Note: the PDK is modified. The flow below ran on IHP SG13G2 with a modified .lib file, in which the cells' delays, pin capacitances and power were randomly rescaled. The results are therefore not those of the original IHP SG13G2. The other PDK files (.lef, .gds, wire RC) are unchanged.

===== config.mk =====
export PLATFORM = ihp-sg13g2
export DESIGN_NAME = seq_detect_ctrl
export DESIGN_NICKNAME = d
export VERILOG_FILES = /design/src/rtl/seq_detect_pkg.sv /design/src/rtl/seq_detect_ctrl_pattern_match.sv /design/src/rtl/seq_detect_ctrl.sv
export SDC_FILE = /design/constraint.sdc
export NUM_CORES = 1
export LEC_CHECK = 0
export BUFFER_PORTS_ARGS = -buffer_cell sg13g2_buf_2
export CAP_MARGIN = 20
export CORE_AREA = 18 18 100 123
export DETAILED_ROUTE_END_ITERATION = 8
export DIE_AREA = 0 0 118 141
export LIB_FILES = /design/modified/sg13g2_stdcell_typ_1p20V_25C.lib
export PLACE_DENSITY = 0.77
export SETUP_SLACK_MARGIN = 0.2
export SYNTH_ARGS = -nofsm -noshare
export SYNTH_HDL_FRONTEND = slang
export SYNTH_HIERARCHICAL = 1
export SYNTH_SLANG_ARGS = --single-unit

===== constraint.sdc =====
create_clock -name clk -period 1.15 [get_ports clk]
set_clock_uncertainty 0.2 [all_clocks]
set_input_delay 0.1725 -clock clk [delete_from_list [all_inputs] [get_ports clk]]
set_output_delay 0.1725 -clock clk [all_outputs]
set_load 0.05 [all_outputs]

===== src/rtl/seq_detect_pkg.sv =====
// Shared types and constants for the serial pattern detector: FSM states,
// history geometry and the pattern/overlap values restored by reset.
package seq_detect_pkg;

    typedef enum logic [1:0] {
        IDLE = 2'd0,
        RUN  = 2'd1,
        DONE = 2'd2
    } state_t;

    localparam int HIST_W = 4;
    localparam int FILL_W = $clog2(HIST_W + 1);

    localparam logic [HIST_W-1:0] RST_PATTERN = 4'b1101;
    localparam logic              RST_OVERLAP = 1'b1;
    localparam logic [FILL_W-1:0] FILL_FULL   = FILL_W'(HIST_W);

endpackage


===== src/rtl/seq_detect_ctrl_pattern_match.sv =====
// Bit history, fill counter and compare for the detector. hit_o is combinational
// and reflects the history as it will be after the current shift.
module pattern_match
    import seq_detect_pkg::*;
(
    input  logic              clk,
    input  logic              rst,
    input  logic              clear_i,
    input  logic              shift_en_i,
    input  logic              bit_i,
    input  logic [HIST_W-1:0] pattern_i,
    input  logic              overlap_i,
    output logic              hit_o
);

    logic [HIST_W-1:0] hist_q, hist_d;
    logic [FILL_W-1:0] fill_q, fill_d;
    logic [HIST_W-1:0] shifted;
    logic [FILL_W-1:0] fill_inc;

    assign shifted  = {hist_q[HIST_W-2:0], bit_i};
    assign fill_inc = (fill_q == FILL_FULL) ? fill_q : fill_q + FILL_W'(1);

    always_comb begin
        hist_d = hist_q;
        fill_d = fill_q;
        hit_o  = 1'b0;
        if (clear_i) begin
            hist_d = '0;
            fill_d = '0;
        end else if (shift_en_i) begin
            hist_d = shifted;
            fill_d = fill_inc;
            if (fill_inc == FILL_FULL && shifted == pattern_i) begin
                hit_o = 1'b1;
                // Non-overlapping mode needs four fresh bits before the next hit.
                if (!overlap_i) begin
                    fill_d = '0;
                end
            end
        end
    end

    always_ff @(posedge clk) begin
        if (!rst) begin
            hist_q <= '0;
            fill_q <= '0;
        end else begin
            hist_q <= hist_d;
            fill_q <= fill_d;
        end
    end

endmodule


===== src/rtl/seq_detect_ctrl.sv =====
// Frame controller for a 4-bit serial pattern detector (IDLE/RUN/DONE).
// Optional macro SEQDET_FIRST_HIT_EN adds first_hit/hit_seen outputs.
module seq_detect_ctrl
    import seq_detect_pkg::*;
#(
    parameter int LEN_W = 8,
    parameter int CNT_W = 8
) (
    input  logic              clk,
    input  logic              rst,
    input  logic              cfg_we,
    input  logic [HIST_W-1:0] cfg_pattern,
    input  logic              cfg_overlap,
    input  logic              start,
    input  logic [LEN_W-1:0]  frame_len,
    input  logic              abort,
    input  logic              bit_valid,
    input  logic              bit_in,
    output logic              bit_ready,
    output logic              busy,
    output logic              match,
    output logic              done,
    output logic [CNT_W-1:0]  match_cnt
`ifdef SEQDET_FIRST_HIT_EN
    ,
    output logic [LEN_W-1:0]  first_hit,
    output logic              hit_seen
`endif
);

    state_t            state_q, state_d;
    logic [HIST_W-1:0] pattern_q, pattern_d;
    logic              overlap_q, overlap_d;
    logic [LEN_W-1:0]  len_q, len_d;
    logic [LEN_W-1:0]  idx_q, idx_d;
    logic [CNT_W-1:0]  cnt_q, cnt_d;
    logic              match_q, match_d;
    logic              done_q, done_d;
    logic              accept;
    logic              clear;
    logic              hit;
`ifdef SEQDET_FIRST_HIT_EN
    logic [LEN_W-1:0]  first_hit_q, first_hit_d;
    logic              hit_seen_q, hit_seen_d;
`endif

    assign accept = (state_q == RUN) && bit_valid;

    pattern_match u_match (
        .clk        (clk),
        .rst        (rst),
        .clear_i    (clear),
        .shift_en_i (accept),
        .bit_i      (bit_in),
        .pattern_i  (pattern_q),
        .overlap_i  (overlap_q),
        .hit_o      (hit)
    );

    always_comb begin
        state_d   = state_q;
        pattern_d = pattern_q;
        overlap_d = overlap_q;
        len_d     = len_q;
        idx_d     = idx_q;
        cnt_d     = cnt_q;
        match_d   = 1'b0;
        done_d    = 1'b0;
        clear     = 1'b0;
`ifdef SEQDET_FIRST_HIT_EN
        first_hit_d = first_hit_q;
        hit_seen_d  = hit_seen_q;
`endif
        case (state_q)
            IDLE: begin
                if (cfg_we) begin
                    pattern_d = cfg_pattern;
                    overlap_d = cfg_overlap;
                end
                if (start) begin
                    cnt_d = '0;
                    clear = 1'b1;
`ifdef SEQDET_FIRST_HIT_EN
                    first_hit_d = '0;
                    hit_seen_d  = 1'b0;
`endif
                    if (frame_len != '0) begin
                        len_d   = frame_len;
                        idx_d   = '0;
                        state_d = RUN;
                    end else begin
                        done_d = 1'b1;
                    end
                end
            end
            RUN: begin
                if (accept) begin
                    idx_d = idx_q + LEN_W'(1);
                    if (hit) begin
                        match_d = 1'b1;
                        if (cnt_q != {CNT_W{1'b1}}) begin
                            cnt_d = cnt_q + CNT_W'(1);
                        end
`ifdef SEQDET_FIRST_HIT_EN
                        if (!hit_seen_q) begin
                            first_hit_d = idx_q;
                            hit_seen_d  = 1'b1;
                        end
`endif
                    end
                end
                // Abort wins over frame completion; a hit on that edge still counts.
                if (abort) begin
                    state_d = IDLE;
                end else if (accept && idx_q == len_q - LEN_W'(1)) begin
                    state_d = DONE;
                    done_d  = 1'b1;
                end
            end
            DONE: begin
                state_d = IDLE;
            end
            default: begin
                state_d = IDLE;
            end
        endcase
    end

    always_ff @(posedge clk) begin
        if (!rst) begin
            state_q   <= IDLE;
            pattern_q <= RST_PATTERN;
            overlap_q <= RST_OVERLAP;
            len_q     <= '0;
            idx_q     <= '0;
            cnt_q     <= '0;
            match_q   <= 1'b0;
            done_q    <= 1'b0;
`ifdef SEQDET_FIRST_HIT_EN
            first_hit_q <= '0;
            hit_seen_q  <= 1'b0;
`endif
        end else begin
            state_q   <= state_d;
            pattern_q <= pattern_d;
            overlap_q <= overlap_d;
            len_q     <= len_d;
            idx_q     <= idx_d;
            cnt_q     <= cnt_d;
            match_q   <= match_d;
            done_q    <= done_d;
`ifdef SEQDET_FIRST_HIT_EN
            first_hit_q <= first_hit_d;
            hit_seen_q  <= hit_seen_d;
`endif
        end
    end

    assign bit_ready = (state_q == RUN);
    assign busy      = (state_q == RUN);
    assign match     = match_q;
    assign done      = done_q;
    assign match_cnt = cnt_q;
`ifdef SEQDET_FIRST_HIT_EN
    assign first_hit = first_hit_q;
    assign hit_seen  = hit_seen_q;
`endif

endmodule


===== ihp-sg13g2_excerpts/config.mk =====
# Excerpt of ihp-sg13g2/config.mk
# A value set with ?= is a default, which the design's own settings replace.
export DONT_USE_CELLS += \
sg13g2_lgcp_1 \
sg13g2_sighold \
sg13g2_slgcp_1 \
sg13g2_dfrbp_2
export IO_PLACER_V ?= Metal2
export IO_PLACER_H ?= Metal3
export MIN_ROUTING_LAYER    ?= Metal2
export MAX_ROUTING_LAYER    ?= Metal5

===== ihp-sg13g2_excerpts/tech.lef =====
# Excerpt of ihp-sg13g2/lef/sg13g2_tech.lef
LAYER Metal1
  TYPE ROUTING ;
  DIRECTION HORIZONTAL ;
  PITCH 0.42 ;
  WIDTH 0.16 ;
END Metal1
LAYER Metal2
  TYPE ROUTING ;
  DIRECTION VERTICAL ;
  PITCH 0.48 ;
  WIDTH 0.20 ;
END Metal2
LAYER Metal3
  TYPE ROUTING ;
  DIRECTION HORIZONTAL ;
  PITCH 0.42 ;
  WIDTH 0.20 ;
END Metal3
LAYER Metal4
  TYPE ROUTING ;
  DIRECTION VERTICAL ;
  PITCH 0.48 ;
  WIDTH 0.20 ;
END Metal4
LAYER Metal5
  TYPE ROUTING ;
  DIRECTION HORIZONTAL ;
  PITCH 0.42 ;
  WIDTH 0.20 ;
END Metal5
# Excerpt of ihp-sg13g2/lef/sg13g2_stdcell.lef
SITE CoreSite
  CLASS CORE ;
  SIZE 0.48 BY 3.78 ;
END CoreSite

===== ihp-sg13g2_excerpts/setRC.tcl =====
# Excerpt of ihp-sg13g2/setRC.tcl
# kohm/um and pF/um, for estimates until the routed wires are extracted.
set_layer_rc -layer Metal2 -resistance 2.53519E-03 -capacitance 1.69121E-04
set_layer_rc -layer Metal3 -resistance 1.54329E-03 -capacitance 1.82832E-04
set_layer_rc -layer Metal4 -resistance 6.31424E-04 -capacitance 1.66454E-04
set_layer_rc -layer Metal5 -resistance 6.84051E-04 -capacitance 8.57431E-05
set_wire_rc -signal -resistance 2.07259E-03 -capacitance 1.73072E-04
set_wire_rc -clock -resistance 2.48603E-03 -capacitance 1.44812E-04

===== ihp-sg13g2_excerpts/modified/cells.lib =====
/* modified .lib (not the original values) */
/* An excerpt, not the whole library; the values are the modified ones that the flow read. Cells:
   for some kinds of gate, the type with the most instances after synthesis of the first run. Some
   cells of the worst setup path after layout of the first run are included. Delay tables are given
   for some arcs of that path, cut to the rows and columns near its slews and loads. Of an arc's
   conditions, only those that set its delay on the path are kept. The other tables are samples, cut
   to their first index points. Everything else is left out. */
/* /design/modified/sg13g2_stdcell_typ_1p20V_25C.lib (modified) */
library (sg13g2_stdcell_typ_1p20V_25C) {
  delay_model : table_lookup;
  capacitive_load_unit (1,pf);
  leakage_power_unit : "1pW";
  time_unit : "1ns";
  voltage_unit : "1V";
  input_threshold_pct_fall : 50;
  input_threshold_pct_rise : 50;
  nom_voltage : 1.2;
  output_threshold_pct_fall : 50;
  output_threshold_pct_rise : 50;
  slew_lower_threshold_pct_fall : 20;
  slew_lower_threshold_pct_rise : 20;
  slew_upper_threshold_pct_fall : 80;
  slew_upper_threshold_pct_rise : 80;
  power_lut_template (POWER_7x7ds1) {
    variable_1 : input_transition_time;
    variable_2 : total_output_net_capacitance;
  }
  lu_table_template (TIMING_DELAY_7x7ds1) {
    variable_1 : input_net_transition;
    variable_2 : total_output_net_capacitance;
  }
  power_lut_template (passive_POWER_7x1ds1) {
    variable_1 : input_transition_time;
  }
  cell (sg13g2_a21oi_1) {
    area : 9.072;
    cell_leakage_power : 48.0803;
    pin (Y) {
      direction : "output";
      function : "!((A1*A2)+B1)";
      internal_power () {
        related_pin : "B1";
        rise_power (POWER_7x7ds1) {
          index_1 ("0.0186, 0.0966");
          index_2 ("0.001, 0.0234, 0.039");
          values ( \
            "0.00220478, 0.00264468, 0.0026041", \
            "0.00214634, 0.00240001, 0.00244723" \
          );
        }
      }
    }
    pin (A1) {
      direction : "input";
      capacitance : 0.00286322;
      rise_capacitance : 0.00283662;
      fall_capacitance : 0.00288982;
    }
    pin (A2) {
      direction : "input";
      capacitance : 0.00289702;
      rise_capacitance : 0.00294103;
      fall_capacitance : 0.002853;
    }
    pin (B1) {
      direction : "input";
      capacitance : 0.00273438;
      rise_capacitance : 0.00280136;
      fall_capacitance : 0.0026674;
    }
  }
  cell (sg13g2_a21oi_2) {
    area : 14.5152;
    pin (Y) {
      direction : "output";
      function : "!((A1*A2)+B1)";
      timing () {
        related_pin : "A2";
        timing_sense : negative_unate;
        timing_type : combinational;
        cell_rise (TIMING_DELAY_7x7ds1) {
          index_1 ("0.0186, 0.0966, 0.174");
          index_2 ("0.001, 0.0468");
          values ( \
            "0.0362067, 0.131863", \
            "0.0557695, 0.155388", \
            "0.0671199, 0.175151" \
          );
        }
      }
    }
    pin (A1) {
      direction : "input";
      capacitance : 0.00552239;
      rise_capacitance : 0.0054702;
      fall_capacitance : 0.00557456;
    }
    pin (A2) {
      direction : "input";
      capacitance : 0.00577627;
      rise_capacitance : 0.00586279;
      fall_capacitance : 0.00568974;
    }
    pin (B1) {
      direction : "input";
      capacitance : 0.0053581;
      rise_capacitance : 0.00549257;
      fall_capacitance : 0.00522363;
    }
  }
  cell (sg13g2_and2_1) {
    area : 9.072;
    pin (X) {
      direction : "output";
      function : "(A*B)";
      timing () {
        related_pin : "B";
        timing_sense : positive_unate;
        timing_type : combinational;
        cell_fall (TIMING_DELAY_7x7ds1) {
          index_1 ("0.0186, 0.0966, 0.174");
          index_2 ("0.001, 0.0234, 0.039");
          values ( \
            "0.0387102, 0.074318, 0.0964013", \
            "0.0613405, 0.0976607, 0.119835", \
            "0.0761431, 0.113312, 0.135562" \
          );
        }
      }
    }
    pin (A) {
      direction : "input";
      capacitance : 0.00277139;
      rise_capacitance : 0.00277336;
      fall_capacitance : 0.00276941;
    }
    pin (B) {
      direction : "input";
      capacitance : 0.00276437;
      rise_capacitance : 0.00282256;
      fall_capacitance : 0.00270619;
    }
  }
  cell (sg13g2_and3_1) {
    area : 12.7008;
    cell_leakage_power : 54.2649;
    pin (X) {
      direction : "output";
      function : "(A*B*C)";
    }
    pin (A) {
      direction : "input";
      capacitance : 0.00276393;
      rise_capacitance : 0.00275617;
      fall_capacitance : 0.00277168;
    }
    pin (B) {
      direction : "input";
      capacitance : 0.00274071;
      rise_capacitance : 0.00278662;
      fall_capacitance : 0.0026948;
    }
    pin (C) {
      direction : "input";
      capacitance : 0.0027495;
      rise_capacitance : 0.0028085;
      fall_capacitance : 0.0026905;
    }
  }
  cell (sg13g2_buf_1) {
    area : 7.2576;
    cell_leakage_power : 45.23;
    pin (X) {
      direction : "output";
      function : "A";
      timing () {
        related_pin : "A";
        timing_sense : positive_unate;
        timing_type : combinational;
        cell_rise (TIMING_DELAY_7x7ds1) {
          index_1 ("0.0186, 0.0966");
          index_2 ("0.001, 0.0234");
          values ( \
            "0.0377727, 0.0876394", \
            "0.0630605, 0.113413" \
          );
        }
      }
    }
    pin (A) {
      direction : "input";
      capacitance : 0.002535;
      rise_capacitance : 0.00256786;
      fall_capacitance : 0.00250214;
    }
  }
  cell (sg13g2_dfrbpq_1) {
    area : 48.9888;
    cell_leakage_power : 367.572;
    pin (Q) {
      direction : "output";
      function : "IQ";
    }
    pin (CLK) {
      direction : "input";
      capacitance : 0.0026035;
      rise_capacitance : 0.00279119;
      fall_capacitance : 0.00238453;
      internal_power () {
        rise_power (passive_POWER_7x1ds1) {
          index_1 ("0.0186, 0.0966, 0.174");
          values ( \
            "0.00950025, 0.00916803, 0.00919073" \
          );
        }
      }
    }
    pin (D) {
      direction : "input";
      capacitance : 0.00133444;
      rise_capacitance : 0.00132496;
      fall_capacitance : 0.00134394;
    }
    pin (RESET_B) {
      direction : "input";
      capacitance : 0.00478146;
      rise_capacitance : 0.00479079;
      fall_capacitance : 0.00477368;
    }
    ff (IQ,IQN) {
      clear : "RESET_B'";
      clocked_on : "CLK";
      next_state : "D";
    }
  }
  cell (sg13g2_dfrbpq_2) {
    area : 50.8032;
    pin (Q) {
      direction : "output";
      function : "IQ";
      timing () {
        related_pin : "CLK";
        timing_sense : non_unate;
        timing_type : rising_edge;
        cell_rise (TIMING_DELAY_7x7ds1) {
          index_1 ("0.0186, 0.0966, 0.174");
          index_2 ("0.001, 0.0468, 0.078");
          values ( \
            "0.0837395, 0.119623, 0.141402", \
            "0.102514, 0.138393, 0.160156", \
            "0.115358, 0.151228, 0.17297" \
          );
        }
      }
    }
    pin (CLK) {
      direction : "input";
      capacitance : 0.00261232;
      rise_capacitance : 0.00280033;
      fall_capacitance : 0.00239297;
    }
    pin (D) {
      direction : "input";
      capacitance : 0.00133788;
      rise_capacitance : 0.00132853;
      fall_capacitance : 0.00134725;
    }
    pin (RESET_B) {
      direction : "input";
      capacitance : 0.00482288;
      rise_capacitance : 0.00483262;
      fall_capacitance : 0.00481476;
    }
    ff (IQ,IQN) {
      clear : "RESET_B'";
      clocked_on : "CLK";
      next_state : "D";
    }
  }
  cell (sg13g2_inv_1) {
    area : 5.4432;
    cell_leakage_power : 24.5712;
    pin (Y) {
      direction : "output";
      function : "!(A)";
      timing () {
        related_pin : "A";
        timing_sense : negative_unate;
        timing_type : combinational;
        cell_rise (TIMING_DELAY_7x7ds1) {
          index_1 ("0.0186, 0.0966, 0.174");
          index_2 ("0.001, 0.0234");
          values ( \
            "0.0115162, 0.0475423", \
            "0.0223067, 0.0713322", \
            "0.0276972, 0.0901768" \
          );
        }
      }
    }
    pin (A) {
      direction : "input";
      capacitance : 0.00338359;
      rise_capacitance : 0.00344466;
      fall_capacitance : 0.00332254;
    }
  }
  cell (sg13g2_mux2_1) {
    area : 18.144;
    cell_leakage_power : 137.95;
    pin (X) {
      direction : "output";
      function : "(!S*A0)+(S*A1)";
      timing () {
        related_pin : "S";
        timing_sense : negative_unate;
        timing_type : combinational;
        when : "(A0 * !A1)";
        cell_fall (TIMING_DELAY_7x7ds1) {
          index_1 ("0.0186, 0.0966, 0.174");
          index_2 ("0.001, 0.0234");
          values ( \
            "0.079006, 0.11667", \
            "0.0980354, 0.135658", \
            "0.110162, 0.147717" \
          );
        }
      }
    }
    pin (A0) {
      direction : "input";
      capacitance : 0.00264152;
      rise_capacitance : 0.00268186;
      fall_capacitance : 0.00260118;
    }
    pin (A1) {
      direction : "input";
      capacitance : 0.00274038;
      rise_capacitance : 0.00278056;
      fall_capacitance : 0.0027002;
    }
    pin (S) {
      direction : "input";
      capacitance : 0.00479779;
      rise_capacitance : 0.00484176;
      fall_capacitance : 0.00475383;
    }
  }
  cell (sg13g2_nand2_1) {
    area : 7.2576;
    cell_leakage_power : 34.9356;
    pin (Y) {
      direction : "output";
      function : "!(A*B)";
      internal_power () {
        related_pin : "B";
        rise_power (POWER_7x7ds1) {
          index_1 ("0.0186, 0.0966, 0.174");
          index_2 ("0.001, 0.0234, 0.039");
          values ( \
            "0.00251278, 0.00270283, 0.00267104", \
            "0.00231626, 0.00252747, 0.00253417", \
            "0.00246613, 0.00244804, 0.00249584" \
          );
        }
      }
    }
    pin (A) {
      direction : "input";
      capacitance : 0.00265506;
      rise_capacitance : 0.00269343;
      fall_capacitance : 0.00261668;
    }
    pin (B) {
      direction : "input";
      capacitance : 0.00273987;
      rise_capacitance : 0.00284835;
      fall_capacitance : 0.00263138;
    }
  }
  cell (sg13g2_nand3_1) {
    area : 9.072;
    pin (Y) {
      direction : "output";
      function : "!(A*B*C)";
      timing () {
        related_pin : "A";
        timing_sense : negative_unate;
        timing_type : combinational;
        cell_fall (TIMING_DELAY_7x7ds1) {
          index_1 ("0.0186, 0.0966");
          index_2 ("0.001, 0.0234");
          values ( \
            "0.0325079, 0.13338", \
            "0.0513712, 0.16064" \
          );
        }
      }
    }
    pin (A) {
      direction : "input";
      capacitance : 0.00264939;
      rise_capacitance : 0.00268248;
      fall_capacitance : 0.0026163;
    }
    pin (B) {
      direction : "input";
      capacitance : 0.00276873;
      rise_capacitance : 0.00286572;
      fall_capacitance : 0.00267174;
    }
    pin (C) {
      direction : "input";
      capacitance : 0.00274084;
      rise_capacitance : 0.00285223;
      fall_capacitance : 0.00262944;
    }
  }
  cell (sg13g2_nor2_1) {
    area : 7.2576;
    cell_leakage_power : 43.1202;
    pin (Y) {
      direction : "output";
      function : "!(A+B)";
    }
    pin (A) {
      direction : "input";
      capacitance : 0.00301027;
      rise_capacitance : 0.00298206;
      fall_capacitance : 0.00303849;
    }
    pin (B) {
      direction : "input";
      capacitance : 0.00288987;
      rise_capacitance : 0.00296284;
      fall_capacitance : 0.00281689;
    }
  }
  cell (sg13g2_nor3_2) {
    area : 16.3296;
    pin (Y) {
      direction : "output";
      function : "!(A+B+C)";
      timing () {
        related_pin : "C";
        timing_sense : negative_unate;
        timing_type : combinational;
        cell_rise (TIMING_DELAY_7x7ds1) {
          index_1 ("0.0186, 0.0966, 0.174");
          index_2 ("0.001, 0.0468");
          values ( \
            "0.022686, 0.124228", \
            "0.0340684, 0.138591", \
            "0.0410576, 0.15359" \
          );
        }
      }
    }
    pin (A) {
      direction : "input";
      capacitance : 0.00570209;
      rise_capacitance : 0.00563697;
      fall_capacitance : 0.00576722;
    }
    pin (B) {
      direction : "input";
      capacitance : 0.00569428;
      rise_capacitance : 0.00569265;
      fall_capacitance : 0.00569591;
    }
    pin (C) {
      direction : "input";
      capacitance : 0.00551613;
      rise_capacitance : 0.00568572;
      fall_capacitance : 0.00534653;
    }
  }
  cell (sg13g2_o21ai_1) {
    area : 9.072;
    cell_leakage_power : 87.3816;
    pin (Y) {
      direction : "output";
      function : "!((A1+A2)*B1)";
      timing () {
        related_pin : "A2";
        timing_sense : negative_unate;
        timing_type : combinational;
        cell_fall (TIMING_DELAY_7x7ds1) {
          index_1 ("0.0186, 0.0966");
          index_2 ("0.001, 0.0234, 0.039");
          values ( \
            "0.0349969, 0.118969, 0.176095", \
            "0.0556834, 0.150179, 0.208044" \
          );
        }
      }
    }
    pin (A1) {
      direction : "input";
      capacitance : 0.0043493;
      rise_capacitance : 0.00446879;
      fall_capacitance : 0.00422981;
    }
    pin (A2) {
      direction : "input";
      capacitance : 0.00430937;
      rise_capacitance : 0.00455053;
      fall_capacitance : 0.00406822;
    }
    pin (B1) {
      direction : "input";
      capacitance : 0.00414042;
      rise_capacitance : 0.00425651;
      fall_capacitance : 0.00402434;
    }
  }
  cell (sg13g2_or4_1) {
    area : 14.5152;
    cell_leakage_power : 59.5723;
    pin (X) {
      direction : "output";
      function : "(A+B+C+D)";
      timing () {
        related_pin : "A";
        timing_sense : positive_unate;
        timing_type : combinational;
        cell_fall (TIMING_DELAY_7x7ds1) {
          index_1 ("0.0186, 0.0966");
          index_2 ("0.001, 0.0234, 0.039");
          values ( \
            "0.096889, 0.142112, 0.163465", \
            "0.110505, 0.155717, 0.177444" \
          );
        }
      }
    }
    pin (A) {
      direction : "input";
      capacitance : 0.00333833;
      rise_capacitance : 0.00335532;
      fall_capacitance : 0.00332134;
    }
    pin (B) {
      direction : "input";
      capacitance : 0.00322132;
      rise_capacitance : 0.0032666;
      fall_capacitance : 0.00317606;
    }
    pin (C) {
      direction : "input";
      capacitance : 0.00317906;
      rise_capacitance : 0.00324483;
      fall_capacitance : 0.00311331;
    }
    pin (D) {
      direction : "input";
      capacitance : 0.00307315;
      rise_capacitance : 0.00320768;
      fall_capacitance : 0.00293863;
    }
  }
  cell (sg13g2_tiehi) {
    area : 7.2576;
    cell_leakage_power : 32.517;
    pin (L_HI) {
      direction : "output";
      function : "1";
    }
  }
  cell (sg13g2_xor2_1) {
    area : 14.5152;
    cell_leakage_power : 79.4713;
    pin (X) {
      direction : "output";
      function : "(A^B)";
      timing () {
        related_pin : "A";
        timing_sense : non_unate;
        timing_type : combinational;
        cell_rise (TIMING_DELAY_7x7ds1) {
          index_1 ("0.0186, 0.0966, 0.174");
          index_2 ("0.001, 0.0234, 0.039");
          values ( \
            "0.0481555, 0.156347, 0.230447", \
            "0.0716185, 0.183489, 0.25783", \
            "0.085977, 0.206337, 0.2813" \
          );
        }
      }
    }
    pin (A) {
      direction : "input";
      capacitance : 0.00695178;
      rise_capacitance : 0.00703452;
      fall_capacitance : 0.00686902;
    }
    pin (B) {
      direction : "input";
      capacitance : 0.00621409;
      rise_capacitance : 0.00631229;
      fall_capacitance : 0.00611588;
    }
  }
}

Results with the modified .lib:
Use of the excerpt's cells after synthesis of the first run
- instances and area (library cell ; number ; area of all instances (sq um)):
    nand2_1 ; 44 ; 319.3
    dfrbpq_1 ; 39 ; 1910.6
    a21oi_1 ; 22 ; 199.6
    nor2_1 ; 20 ; 145.2
    nand3_1 ; 12 ; 108.9
    xor2_1 ; 9 ; 130.6
    o21ai_1 ; 9 ; 81.6
    inv_1 ; 8 ; 43.5
    mux2_1 ; 7 ; 127.0
    buf_1 ; 6 ; 43.5
    or4_1 ; 4 ; 58.1
    and3_1 ; 4 ; 50.8
    and2_1 ; 4 ; 36.3
    tiehi ; 2 ; 14.5
    nor3_2 ; 1 ; 16.3
    other types (18) ; 64 ; 718.4
    total ; 255 ; 4004.3

Slew, load and delay along the final worst setup path of the first run
Extracted parasitics: loads include the wires, and delays are computed at the effective capacitance, not at the whole load.
- path kind: register -> register
- launch clock arrival: 0.1657 ns
- arcs (library cell ; pins ; transitions ; input wire delay (ns) ; input transition (ns) ; fanout ; load capacitance (pF) ; cell delay (ns) ; arrival at the output (ns)):
    dfrbpq_2 ; CLK -> Q ; rise -> rise ; 0.0000 ; 0.0324 ; 4 ; 0.0239 ; 0.1048 ; 0.2706
    nor2b_1 ; B_N -> Y ; rise -> rise ; 0.0003 ; 0.0301 ; 2 ; 0.0115 ; 0.0679 ; 0.3387
    o21ai_1 ; A2 -> Y ; rise -> fall ; 0.0001 ; 0.0552 ; 2 ; 0.0090 ; 0.0763 ; 0.4151
    or4_1 ; A -> X ; fall -> fall ; 0.0001 ; 0.0625 ; 1 ; 0.0062 ; 0.1151 ; 0.5302
    nor3_2 ; C -> Y ; fall -> rise ; 0.0000 ; 0.0263 ; 3 ; 0.0156 ; 0.0561 ; 0.5864
    nand3_1 ; A -> Y ; rise -> fall ; 0.0002 ; 0.0628 ; 1 ; 0.0060 ; 0.0667 ; 0.6533
    a21oi_2 ; A2 -> Y ; fall -> rise ; 0.0000 ; 0.0571 ; 4 ; 0.0159 ; 0.0776 ; 0.7309
    nor2b_2 ; B_N -> Y ; rise -> rise ; 0.0001 ; 0.0639 ; 4 ; 0.0223 ; 0.0800 ; 0.8110
    mux2_1 ; S -> X ; rise -> fall ; 0.0004 ; 0.0523 ; 1 ; 0.0032 ; 0.0909 ; 0.9022
    and2_1 ; B -> X ; fall -> fall ; 0.0000 ; 0.0205 ; 1 ; 0.0020 ; 0.0409 ; 0.9432
- arrival time: 0.9432 ns
- required time: 1.0584 ns
- slack: 0.1152 ns

Results with the modified .lib:
==> flow_summary.yaml, run 1 <==
cells_and_area:
  nets: 409
  drive_gt1_frac: 0.1598
  fin_area_um2: 5554
  fillers: 407
  area_growth_pct: 38.70
  diodes: 0
detailed_routing:
  viasPerCell: 5.495
  wl_mm: 8.160
  wire_per_inst_um: 21.03
  drc_errors: 0
  first_iter_violations: 161
  drtAntennaViolNets: 0
  drtPass1Iterations: 4
  vias: 2132
worst_setup_path:
  crit_fanout: 4
  critPathArrivalTime_ns: 0.94
  cp-start-kind: "register"
  crit-reg2reg-capture: "match_cnt[0]$_SDFFE_PN0P_"
  cp_num_buf_inv: 0
  critPathTopFamily: "simple AND/OR/NAND/NOR gates"
  critPathMaxStageDelay_ns: 0.12
  worstRegToRegCells: 9
  worstReg2RegStart: "u_match/fill_q[2]$_SDFFE_PP0P_"
  path_cells: "nor2b_1, o21ai_1, or4_1, nor3_2, nand3_1, a21oi_2, nor2b_2, mux2_1, and2_1"
  r2r_slack_ns: 0.12
  worstPathRequired_ns: 1.06
  cp_slowest_cell: "or4_1"
  criticalPathCategory: "reg2reg"
  cp-end-kind: "register"
clocking:
  clock_sinks: 39
  root_buffer: "buf_4"
  cts_tree: "built"
  clkSlewWorstSetupHoldPaths_ns: 0.03
  htreeDepth: 3
  worstSkewPairLatency_ns: 0.17
  clk_path_buf_depth: 2
  cts_made_buffers: 9
floorplanning:
  ioPinCount: 32
  taps: 0
  start_util: 0.4808
  die-area_um2: 16640
  fp.dieH_um: 141
  die_w_um: 118
  coreArea_um2: 8328
  placementRows: 27
power:
  ir_worst_vdd_uv: 4271
  seq_power_share: 0.609
  p_switching_mw: 0.4856
  leakage_nw: 113.7
  power_density_nw_per_um2: 482.4
  combPwrFrac: 0.134
  sw_frac_of_total: 0.1812
  p_int_mw: 2.194
  p_clk_frac: 0.257
timing:
  rsz0062_at_grt: "yes"
  timing.fmax_mhz: 966.4
  setup_viol: 0
  slew_viol_final: 0
  fin_tns_setup_ns: 0
  hold_violations: 3
  fin_crit_ns: 1.035
  finalCritPeriodShare: 0.8998
  worst_pin_slew_ns: 0.3003
  setup_ws_ns: 0.1152
  max-slew-margin-rel: 0.8802
  whs_ns: -0.01881
  fanout_violations: 0
global_routing:
  overflow: 0
  grt_pass1_vias: 2094
  grt_pass1_wl_mm: 12.79
  grt_max_degree: 9
  antenna_found_initial: 0
  grt_use_total: 0.06981
placed_design:
  dpl_cell_area_um2: 4583
  numPortBuffers: 31
  dpl_worst_slack_ns: 0.01247
  place.gp.congestion: 0.4865
  dp_hpwl_mm: 5.377
min_path:
  min_to: "pattern_q[1]$_SDFFE_PN0P_"
  worstHoldStart: "pattern_q[1]$_SDFFE_PN0P_"
  hold_depth: 2
  hp-class: "reg2reg"
outcome:
  status: "finished with violations"
  failed_checks: "hold timing"
synthesis:
  synthesis.area_um2: 4004
  ys_seq_area_frac: 0.4771
  ys_warn_count: 4
  syn_area_per_cell_um2: 15.70
  synth_seq_cells: 39
  synth_cell_type_count: 33
  syn_inst: 255
job:
  cap_viol_max_count: 0
-- cell families (layout without fill, tap and decap cells) --
kind of cell,Yosys count,count (layout),synth area share
buffers and inverters,17,113,0.02809
and+or+nand+nor,132,132,0.2950
AOI/OAI and AO/OA,41,41,0.1028
muxes,7,7,0.03172
xor gates and xnor gates,17,17,0.06162
DFF,39,39,0.4771
other,2,39,0.003625
-- Yosys cell counts, drive strengths merged --
| library cell | number | area share |
|---|---|---|
| and2 | 4 | 0.0091 |
| xnor2 | 8 | 0.029 |
| tiehi | 2 | 0.0036 |
| a21oi | 22 | 0.050 |
| nor4 | 6 | 0.019 |
| nand4 | 6 | 0.016 |
| nor3 | 11 | 0.027 |
| xor2 | 9 | 0.033 |
| and4 | 2 | 0.0077 |
| or2 | 1 | 0.0023 |
| nor2 | 20 | 0.036 |
| dfrbpq | 39 | 0.48 |
| and3 | 4 | 0.013 |
| mux2 | 7 | 0.032 |
| nand2 | 45 | 0.082 |
| buf | 8 | 0.015 |
| nor2b | 9 | 0.020 |
| a21o | 4 | 0.013 |
| nand2b | 7 | 0.017 |
| a22oi | 2 | 0.0054 |
| o21ai | 9 | 0.020 |
| or4 | 4 | 0.014 |
| inv | 9 | 0.013 |
| a221oi | 4 | 0.014 |
| nand3 | 12 | 0.027 |
| nand3b | 1 | 0.0032 |
-- stage by stage --
stage / instances / hold slack, ns / power (mW) / utilization
final: 388 / -0.01881 / 2.679 / 0.6669
after global routing: 388 / 0.01179 / 2.804 / 0.6669
after CTS: 388 / 0.002790 / 2.687 / 0.6662
after detailed placement: 326 / -0.03654 / 1.886 / 0.5503
after global placement: 326 / -0.04368 / 1.882 / 0.5503
after floorplan: 292 / -0.04938 / 1.812 / -
-- cell type report --
type	instances	area, um2	share of cell area
Clock buffer	10	139.7	0.02516
Inverter	9	54.43	0.009801
Multi-Input combinational cell	197	2012	0.3623
Sequential cell	39	1918	0.3453
Tie cell	39	283.0	0.05096
Timing Repair Buffer	94	1147	0.2065
-- timing repair --
action / CTS / global route
pin swaps: 10 / 6
gates resized for setup: 14 / 6
hold endpoints to repair: 35 / 0
hold buffers: 42 / 0
setup endpoints to repair: 10 / 23
setup buffers: 10 / 3
-- cell usage in the layout (no fill, tap or decap), types with 6 or more instances in the layout --
cell type	n
nand2_1	42
a21oi_1	19
mux2_1	7
buf_2	31
dfrbpq_1	35
nand3_1	12
buf_1	21
nand2b_1	6
inv_1	8
xnor2_1	8
dlygate4sd3_1	39
nor3_1	9
o21ai_1	9
tiehi	39
nand4_1	6
nor2b_1	8
buf_4	10
nor2_1	20
xor2_1	9
-- worst min-delay path: cells and delay by family (launching register included) --
family	cells	cell delay, ns
AO/OA/AOI/OAI	1	0.04
AND/OR/NAND/NOR	1	0.03
flip-flops	1	0.10
-- sequential cells by signal, indices dropped and copies added, names as in the netlist --
name            count
overlap_q           1
idx_q               8
match_cnt           8
u_match/fill_q      3
pattern_q           4
done                1
len_q               8
u_match/hist_q      3
state_q             2
match               1
-- layer usage --
layer | up-vias | wire [um] | global-route usage
Metal5 | - | 0 | 0
Metal2 | 939 | 4684 | 0.2002
Metal4 | 0 | 321 | 0
Metal1 | 1141 | - | -
Metal3 | 52 | 3154 | 0.09345
-- how the worst max path moves through the flow --
stage | start | endpoint | slack (ns) | cells past startpoint
detailed placement | bit_in | match_cnt[0]$_SDFFE_PN0P_ | 0.01 | 10
finish | u_match/fill_q[2]$_SDFFE_PP0P_ | match_cnt[0]$_SDFFE_PN0P_ | 0.12 | 9
floorplan | bit_in | match_cnt[0]$_SDFFE_PN0P_ | 0.14 | 9
CTS | u_match/hist_q[0]$_SDFFE_PP0P_ | match_cnt[0]$_SDFFE_PN0P_ | 0.13 | 9
global placement | bit_in | match_cnt[0]$_SDFFE_PN0P_ | 0.03 | 10
global route | u_match/hist_q[0]$_SDFFE_PP0P_ | match_cnt[0]$_SDFFE_PN0P_ | 0.07 | 9
-- power by group through the flow --
stage | Sequential, mW | Clock (mW) | Combinational (mW)
after global placement | 1.64 | 0 | 0.238
final | 1.63 | 0.689 | 0.358
after detailed placement | 1.65 | 0 | 0.241
after CTS | 1.63 | 0.705 | 0.351
after floorplan | 1.64 | 0 | 0.171
after global routing | 1.63 | 0.780 | 0.391
(Power assumes the default switching activity.)
==> run 2, diff against run 1 <==
--- a/config.mk
+++ b/config.mk
@@ -7,12 +7,13 @@
 export LEC_CHECK = 0
 export BUFFER_PORTS_ARGS = -buffer_cell sg13g2_buf_2
 export CAP_MARGIN = 20
-export CORE_AREA = 18 18 100 123
+export CORE_AREA = 18 18 115 142
 export DETAILED_ROUTE_END_ITERATION = 8
-export DIE_AREA = 0 0 118 141
+export DIE_AREA = 0 0 133 160
 export LIB_FILES = /design/modified/sg13g2_stdcell_typ_1p20V_25C.lib
-export PLACE_DENSITY = 0.77
+export PLACE_DENSITY = 0.6
 export SETUP_SLACK_MARGIN = 0.2
+export SLEW_MARGIN = 10
 export SYNTH_ARGS = -nofsm -noshare
 export SYNTH_HDL_FRONTEND = slang
 export SYNTH_HIERARCHICAL = 1
Results with the modified .lib:
==> run 2 against run 1 <==
Against the previous run:
- the run still ends with hold timing unresolved
- largest cell class unchanged
- highest routed layer unchanged
- first-iteration DRC count rose by 11%
- cell area is 6.2% higher
- via count increased by 7.1%
- sequential power about the same
- final cell count increased by 7.0%
- hold slack got worse by 0.0023 ns
==> flow_summary.yaml, run 2 (same netlist as run 1, synthesis figures left out) <==
outcome:
  status: "finished with violations"
  failed_checks: "hold timing"
detailed_routing:
  drtPass1Iterations: 4
  drc_errors: 0
  drtAntennaViolNets: 0
  wl_metal3_mm: 3.538
  wl_metal2_mm: 5.104
  viasPerCell: 5.501
  vias: 2283
  first_iter_violations: 179
  wl_metal4_um: 293
  wl_mm: 8.936
  wire_per_inst_um: 21.53
cells_and_area:
  area_growth_pct: 47.30
  drive_gt1_frac: 0.1831
  final_cell_mix: "41 x nand2_1, 41 x dlygate4sd3_1, 40 x buf_1"
  diodes: 0
  nets: 436
clocking:
  clock_sinks: 39
  cts_made_buffers: 9
  root_buffer: "buf_4"
  worstSkewPairLatency_ns: 0.17
  clk_path_buf_depth: 2
  htreeDepth: 3
  clkSlewWorstSetupHoldPaths_ns: 0.03
  cts_tree: "built"
min_path:
  hp-class: "reg2reg"
worst_setup_path:
  crit_fanout: 2
  worstPathRequired_ns: 1.06
  cp-end-kind: "register"
  criticalPathCategory: "reg2reg"
  critPathArrivalTime_ns: 1.01
  cp-start-kind: "register"
timing:
  fanout_violations: 0
  finalCritPeriodShare: 0.9524
  setup_ws_ns: 0.05469
  slew_viol_final: 0
  setup_viol: 0
  fin_crit_ns: 1.095
  fin_tns_setup_ns: 0
  max-slew-margin-rel: 0.8944
  rsz0062_at_grt: "yes"
  whs_ns: -0.02115
  timing.fmax_mhz: 913.0
  hold_violations: 2
  worst_pin_slew_ns: 0.2647
placed_design:
  place.gp.congestion: 0.4852
  dp_hpwl_mm: 5.794
  numPortBuffers: 31
  dpl_worst_slack_ns: 0.02834
floorplanning:
  ioPinCount: 32
  die_w_um: 133
  taps: 0
  start_util: 0.3431
  die-area_um2: 21280
  fp.dieH_um: 160
  placementRows: 32
  coreArea_um2: 11670
job:
  cap_viol_max_count: 0
global_routing:
  grt_max_degree: 9
  grt_pass1_vias: 2269
  overflow: 0
  antenna_found_initial: 0
  grt_use_total: 0.05932
  grt_pass1_wl_mm: 14.05
power:
  leakage_nw: 215.5
  power_mw: 2.747
  ir_worst_vdd_uv: 3517
  power_density_nw_per_um2: 465.6
run 2: cell count changes in the layout (fill, tap and decap cells not counted), sizes merged:
cell | previous run | this run
buf | 65 | 90
dlygate4sd3 | 39 | 41
run 2: report_power, final:
part	switching, mW	internal (mW)
Combinational	0.171	0.253
Sequential	0.0249	1.61
Clock	0.308	0.380
run 2: path summary, 6_finish.rpt:
kind,slack (ns),depth (start not counted),startpoint,end
setup / recovery,0.05,13,pattern_q[2]$_SDFFE_PN1P_,u_match/fill_q[2]$_SDFFE_PP0P_
hold reg to reg,-0.02,2,overlap_q$_SDFFE_PN1P_,overlap_q$_SDFFE_PN1P_
setup reg to reg,0.05,13,pattern_q[2]$_SDFFE_PN1P_,u_match/fill_q[2]$_SDFFE_PP0P_
hold / removal,-0.02,2,overlap_q$_SDFFE_PN1P_,overlap_q$_SDFFE_PN1P_
run 2: through the flow:
| stage | hold slack (ns) | instance area (um2) | std cells | util |
|---|---|---|---|---|
| floorplan | -0.04938 | 4284 | 292 | - |
| CTS | 0.003696 | 5695 | 409 | 0.4880 |
| global route | 0.0001318 | 5899 | 415 | 0.5054 |
| finish | -0.02115 | 5899 | 415 | 0.5054 |
| detailed placement | -0.03764 | 4596 | 328 | 0.3938 |
| global placement | -0.04127 | 4596 | 328 | 0.3938 |
run 2: what timing repair did:
action | 4_1_cts | 5_1_grt
gates resized for setup | 15 | 22
pin swaps | 11 | 7
endpoints found under the hold margin | 31 | 3
setup buffers | 29 | 7
hold buffers | 42 | 2
endpoints found under the setup margin | 11 | 31
run 2: area by class of cell:
cell class | count | area, um2
Fill cell | 695 | 5772
Multi-Input combinational cell | 197 | 2039
Sequential cell | 39 | 1923
Timing Repair Buffer | 121 | 1452
Tie cell | 39 | 283.0
Clock buffer | 10 | 139.7
Inverter | 9 | 61.69
run 2: worst max-delay path, stage by stage, from the launching register on:
cell	delay [ns]
dfrbpq_2	0.10
xnor2_1	0.07
o21ai_1	0.09
buf_1	0.07
buf_1	0.05
buf_1	0.05
buf_2	0.06
buf_1	0.05
buf_1	0.05
buf_1	0.05
buf_1	0.05
buf_1	0.05
nor4_2	0.07
nor3_2	0.02
run 2: routing by layer:
| layer | up-vias | track usage | share of wire |
|---|---|---|---|
| Metal4 | 0 | 0.003283 | 0.033 |
| Metal5 | - | 0 | 0 |
| Metal2 | 1049 | 0.1628 | 0.57 |
| Metal1 | 1191 | - | - |
| Metal3 | 43 | 0.08125 | 0.40 |
==> run 3, diff against run 2 <==
--- a/config.mk
+++ b/config.mk
@@ -5,11 +5,12 @@
 export SDC_FILE = /design/constraint.sdc
 export NUM_CORES = 1
 export LEC_CHECK = 0
-export BUFFER_PORTS_ARGS = -buffer_cell sg13g2_buf_2
-export CAP_MARGIN = 20
+export BUFFER_PORTS_ARGS = -buffer_cell sg13g2_buf_4
+export CAP_MARGIN = 15
 export CORE_AREA = 18 18 115 142
 export DETAILED_ROUTE_END_ITERATION = 8
 export DIE_AREA = 0 0 133 160
+export GPL_ROUTABILITY_DRIVEN = 0
 export LIB_FILES = /design/modified/sg13g2_stdcell_typ_1p20V_25C.lib
 export PLACE_DENSITY = 0.6
 export SETUP_SLACK_MARGIN = 0.2
Results with the modified .lib:
==> run 3 against run 2 <==
Against the previous run:
- the run still ends with hold timing unresolved
- combinational power down 3%
- clock-buffer cell count unchanged
- register-to-register slack better by 0.08 ns
- hold slack better by 0.020 ns
- routed wire length shrank 7.6%
- flip-flop and latch count did not move
- total power down 0.12%
- clock power is 2% higher
- maximum frequency increased by 8.1%
- critical path type unchanged
- highest routed layer unchanged
==> flow_summary.yaml, run 3 (same netlist as run 1, synthesis figures left out) <==
cells_and_area:
  diodes: 0
  layout.cells.non_filler: 397
  drive_gt1_frac: 0.1738
  mostFrequentLayoutCell: "dlygate4sd3_1"
  nets: 418
  area_growth_pct: 46.31
  fillers: 711
  final_cell_mix: "48 x dlygate4sd3_1, 40 x nand2_1, 39 x tiehi"
timing:
  max-slew-margin-rel: 0.8969
  slew_viol_final: 0
  finalCritPeriodShare: 0.8812
  fin_tns_setup_ns: 0
  rsz0062_at_grt: "yes"
  worst_pin_slew_ns: 0.2585
  timing.fmax_mhz: 986.8
  hold_violations: 1
  fin_crit_ns: 1.013
  setup_viol: 0
  fanout_violations: 0
  whs_ns: -0.001550
worst_setup_path:
  criticalPathCategory: "reg2reg"
  worstPathRequired_ns: 1.07
  cp-end-kind: "register"
  crit_fanout: 3
  cp-start-kind: "register"
  critPathArrivalTime_ns: 0.93
global_routing:
  overflow: 0
  grt_use_total: 0.05541
  grt_pass1_vias: 2097
  grt_pass1_wl_mm: 12.96
  antenna_found_initial: 0
  grt_max_degree: 9
detailed_routing:
  drc_errors: 0
  drtAntennaViolNets: 0
  wire_per_inst_um: 20.79
  first_iter_violations: 111
  drtPass1Iterations: 4
  vias: 2144
  viasPerCell: 5.401
  wl_mm: 8.254
power:
  p_switching_mw: 0.4985
  sw_frac_of_total: 0.1817
  leakage_nw: 216.2
  seq_power_share: 0.595
  p_clk_frac: 0.255
  ir_worst_vdd_uv: 8871
  combPwrFrac: 0.150
  power_density_nw_per_um2: 468.2
  p_int_mw: 2.245
  power_mw: 2.743
job:
  cap_viol_max_count: 0
clocking:
  root_buffer: "buf_4"
  cts_tree: "built"
  clock_sinks: 39
  clk_path_buf_depth: 2
  cts_made_buffers: 9
  htreeDepth: 3
  clkSlewWorstSetupHoldPaths_ns: 0.03
  worstSkewPairLatency_ns: 0.18
placed_design:
  dp_hpwl_mm: 5.758
  placed_cells: 328
  numPortBuffers: 31
outcome:
  failed_checks: "hold timing"
  status: "finished with violations"
floorplanning:
  fp.dieH_um: 160
  die-area_um2: 21280
  taps: 0
  coreArea_um2: 11670
  start_util: 0.3431
  die_w_um: 133
  ioPinCount: 32
  placementRows: 32
min_path:
  hp-class: "reg2reg"
## run 3: cell types whose count changed in the layout (fill, tap and decap cells not counted), sizes merged
| cell | change |
|---|---|
| buf | -25 |
| dlygate4sd3 | +7 |
## run 3: final timing paths
kind / from / endpoint / cells after the start / slack [ns]
max: u_match/hist_q[0]$_SDFFE_PP0P_ / match_cnt[4]$_SDFFE_PN0P_ / 8 / 0.14
min: len_q[1]$_SDFFE_PN0P_ / len_q[1]$_SDFFE_PN0P_ / 2 / -0.002
min reg2reg: len_q[1]$_SDFFE_PN0P_ / len_q[1]$_SDFFE_PN0P_ / 2 / -0.002
max reg2reg: u_match/hist_q[0]$_SDFFE_PP0P_ / match_cnt[4]$_SDFFE_PN0P_ / 8 / 0.14
## run 3: cell type report
cell class | instances | area (um2) | share of cell area
clock buffers | 10 | 139.7 | 0.02385
tie cells | 39 | 283.0 | 0.04831
flip-flops and latches | 39 | 1925 | 0.3286
repair buffers | 103 | 1448 | 0.2471
multi-input cells | 197 | 2012 | 0.3435
inverters | 9 | 50.80 | 0.008671
## run 3: power by group through the flow
stage	clock (mW)	sequential, mW	combinational (mW)
after floorplan	0	1.64	0.171
after global placement	0	1.65	0.267
after detailed placement	0	1.65	0.269
after CTS	0.720	1.63	0.393
after global routing	0.782	1.64	0.444
final	0.699	1.63	0.411
## run 3: per-layer routing
metal   track usage  wire [um]  vias to the layer above
Metal1            -          -                     1163
Metal2       0.1484       4625                      941
Metal3      0.08109       3446                       40
Metal4            0        183                        0
Metal5            0          0                        -
## run 3: per-stage QoR
step	hold slack (ns)	worst slack, ns	util	instance area, um2
after floorplan	-0.04938	0.1360	-	4284
after global placement	-0.04111	0.03916	0.4086	4768
after detailed placement	-0.03619	0.02723	0.4086	4768
after CTS	0.0001270	0.1480	0.4935	5759
after global routing	0.004300	0.07388	0.5020	5859
final	-0.001550	0.1366	0.5020	5859
## run 3: timing repair
action / CTS / global route
pin swaps: 8 / 3
setup buffers: 5 / 6
gates resized for setup: 11 / 11
hold buffers: 47 / 1
endpoints found under the setup margin: 9 / 23
endpoints found under the hold margin: 33 / 1
## run 3: worst max-delay path, cell delays in order, from the launching register on
cell      delay (ns)
dfrbpq_2        0.09
xor2_1          0.08
a21o_1          0.08
or4_1           0.10
nor3_2          0.05
buf_2           0.06
nand3_1         0.09
o21ai_1         0.11
and3_1          0.09
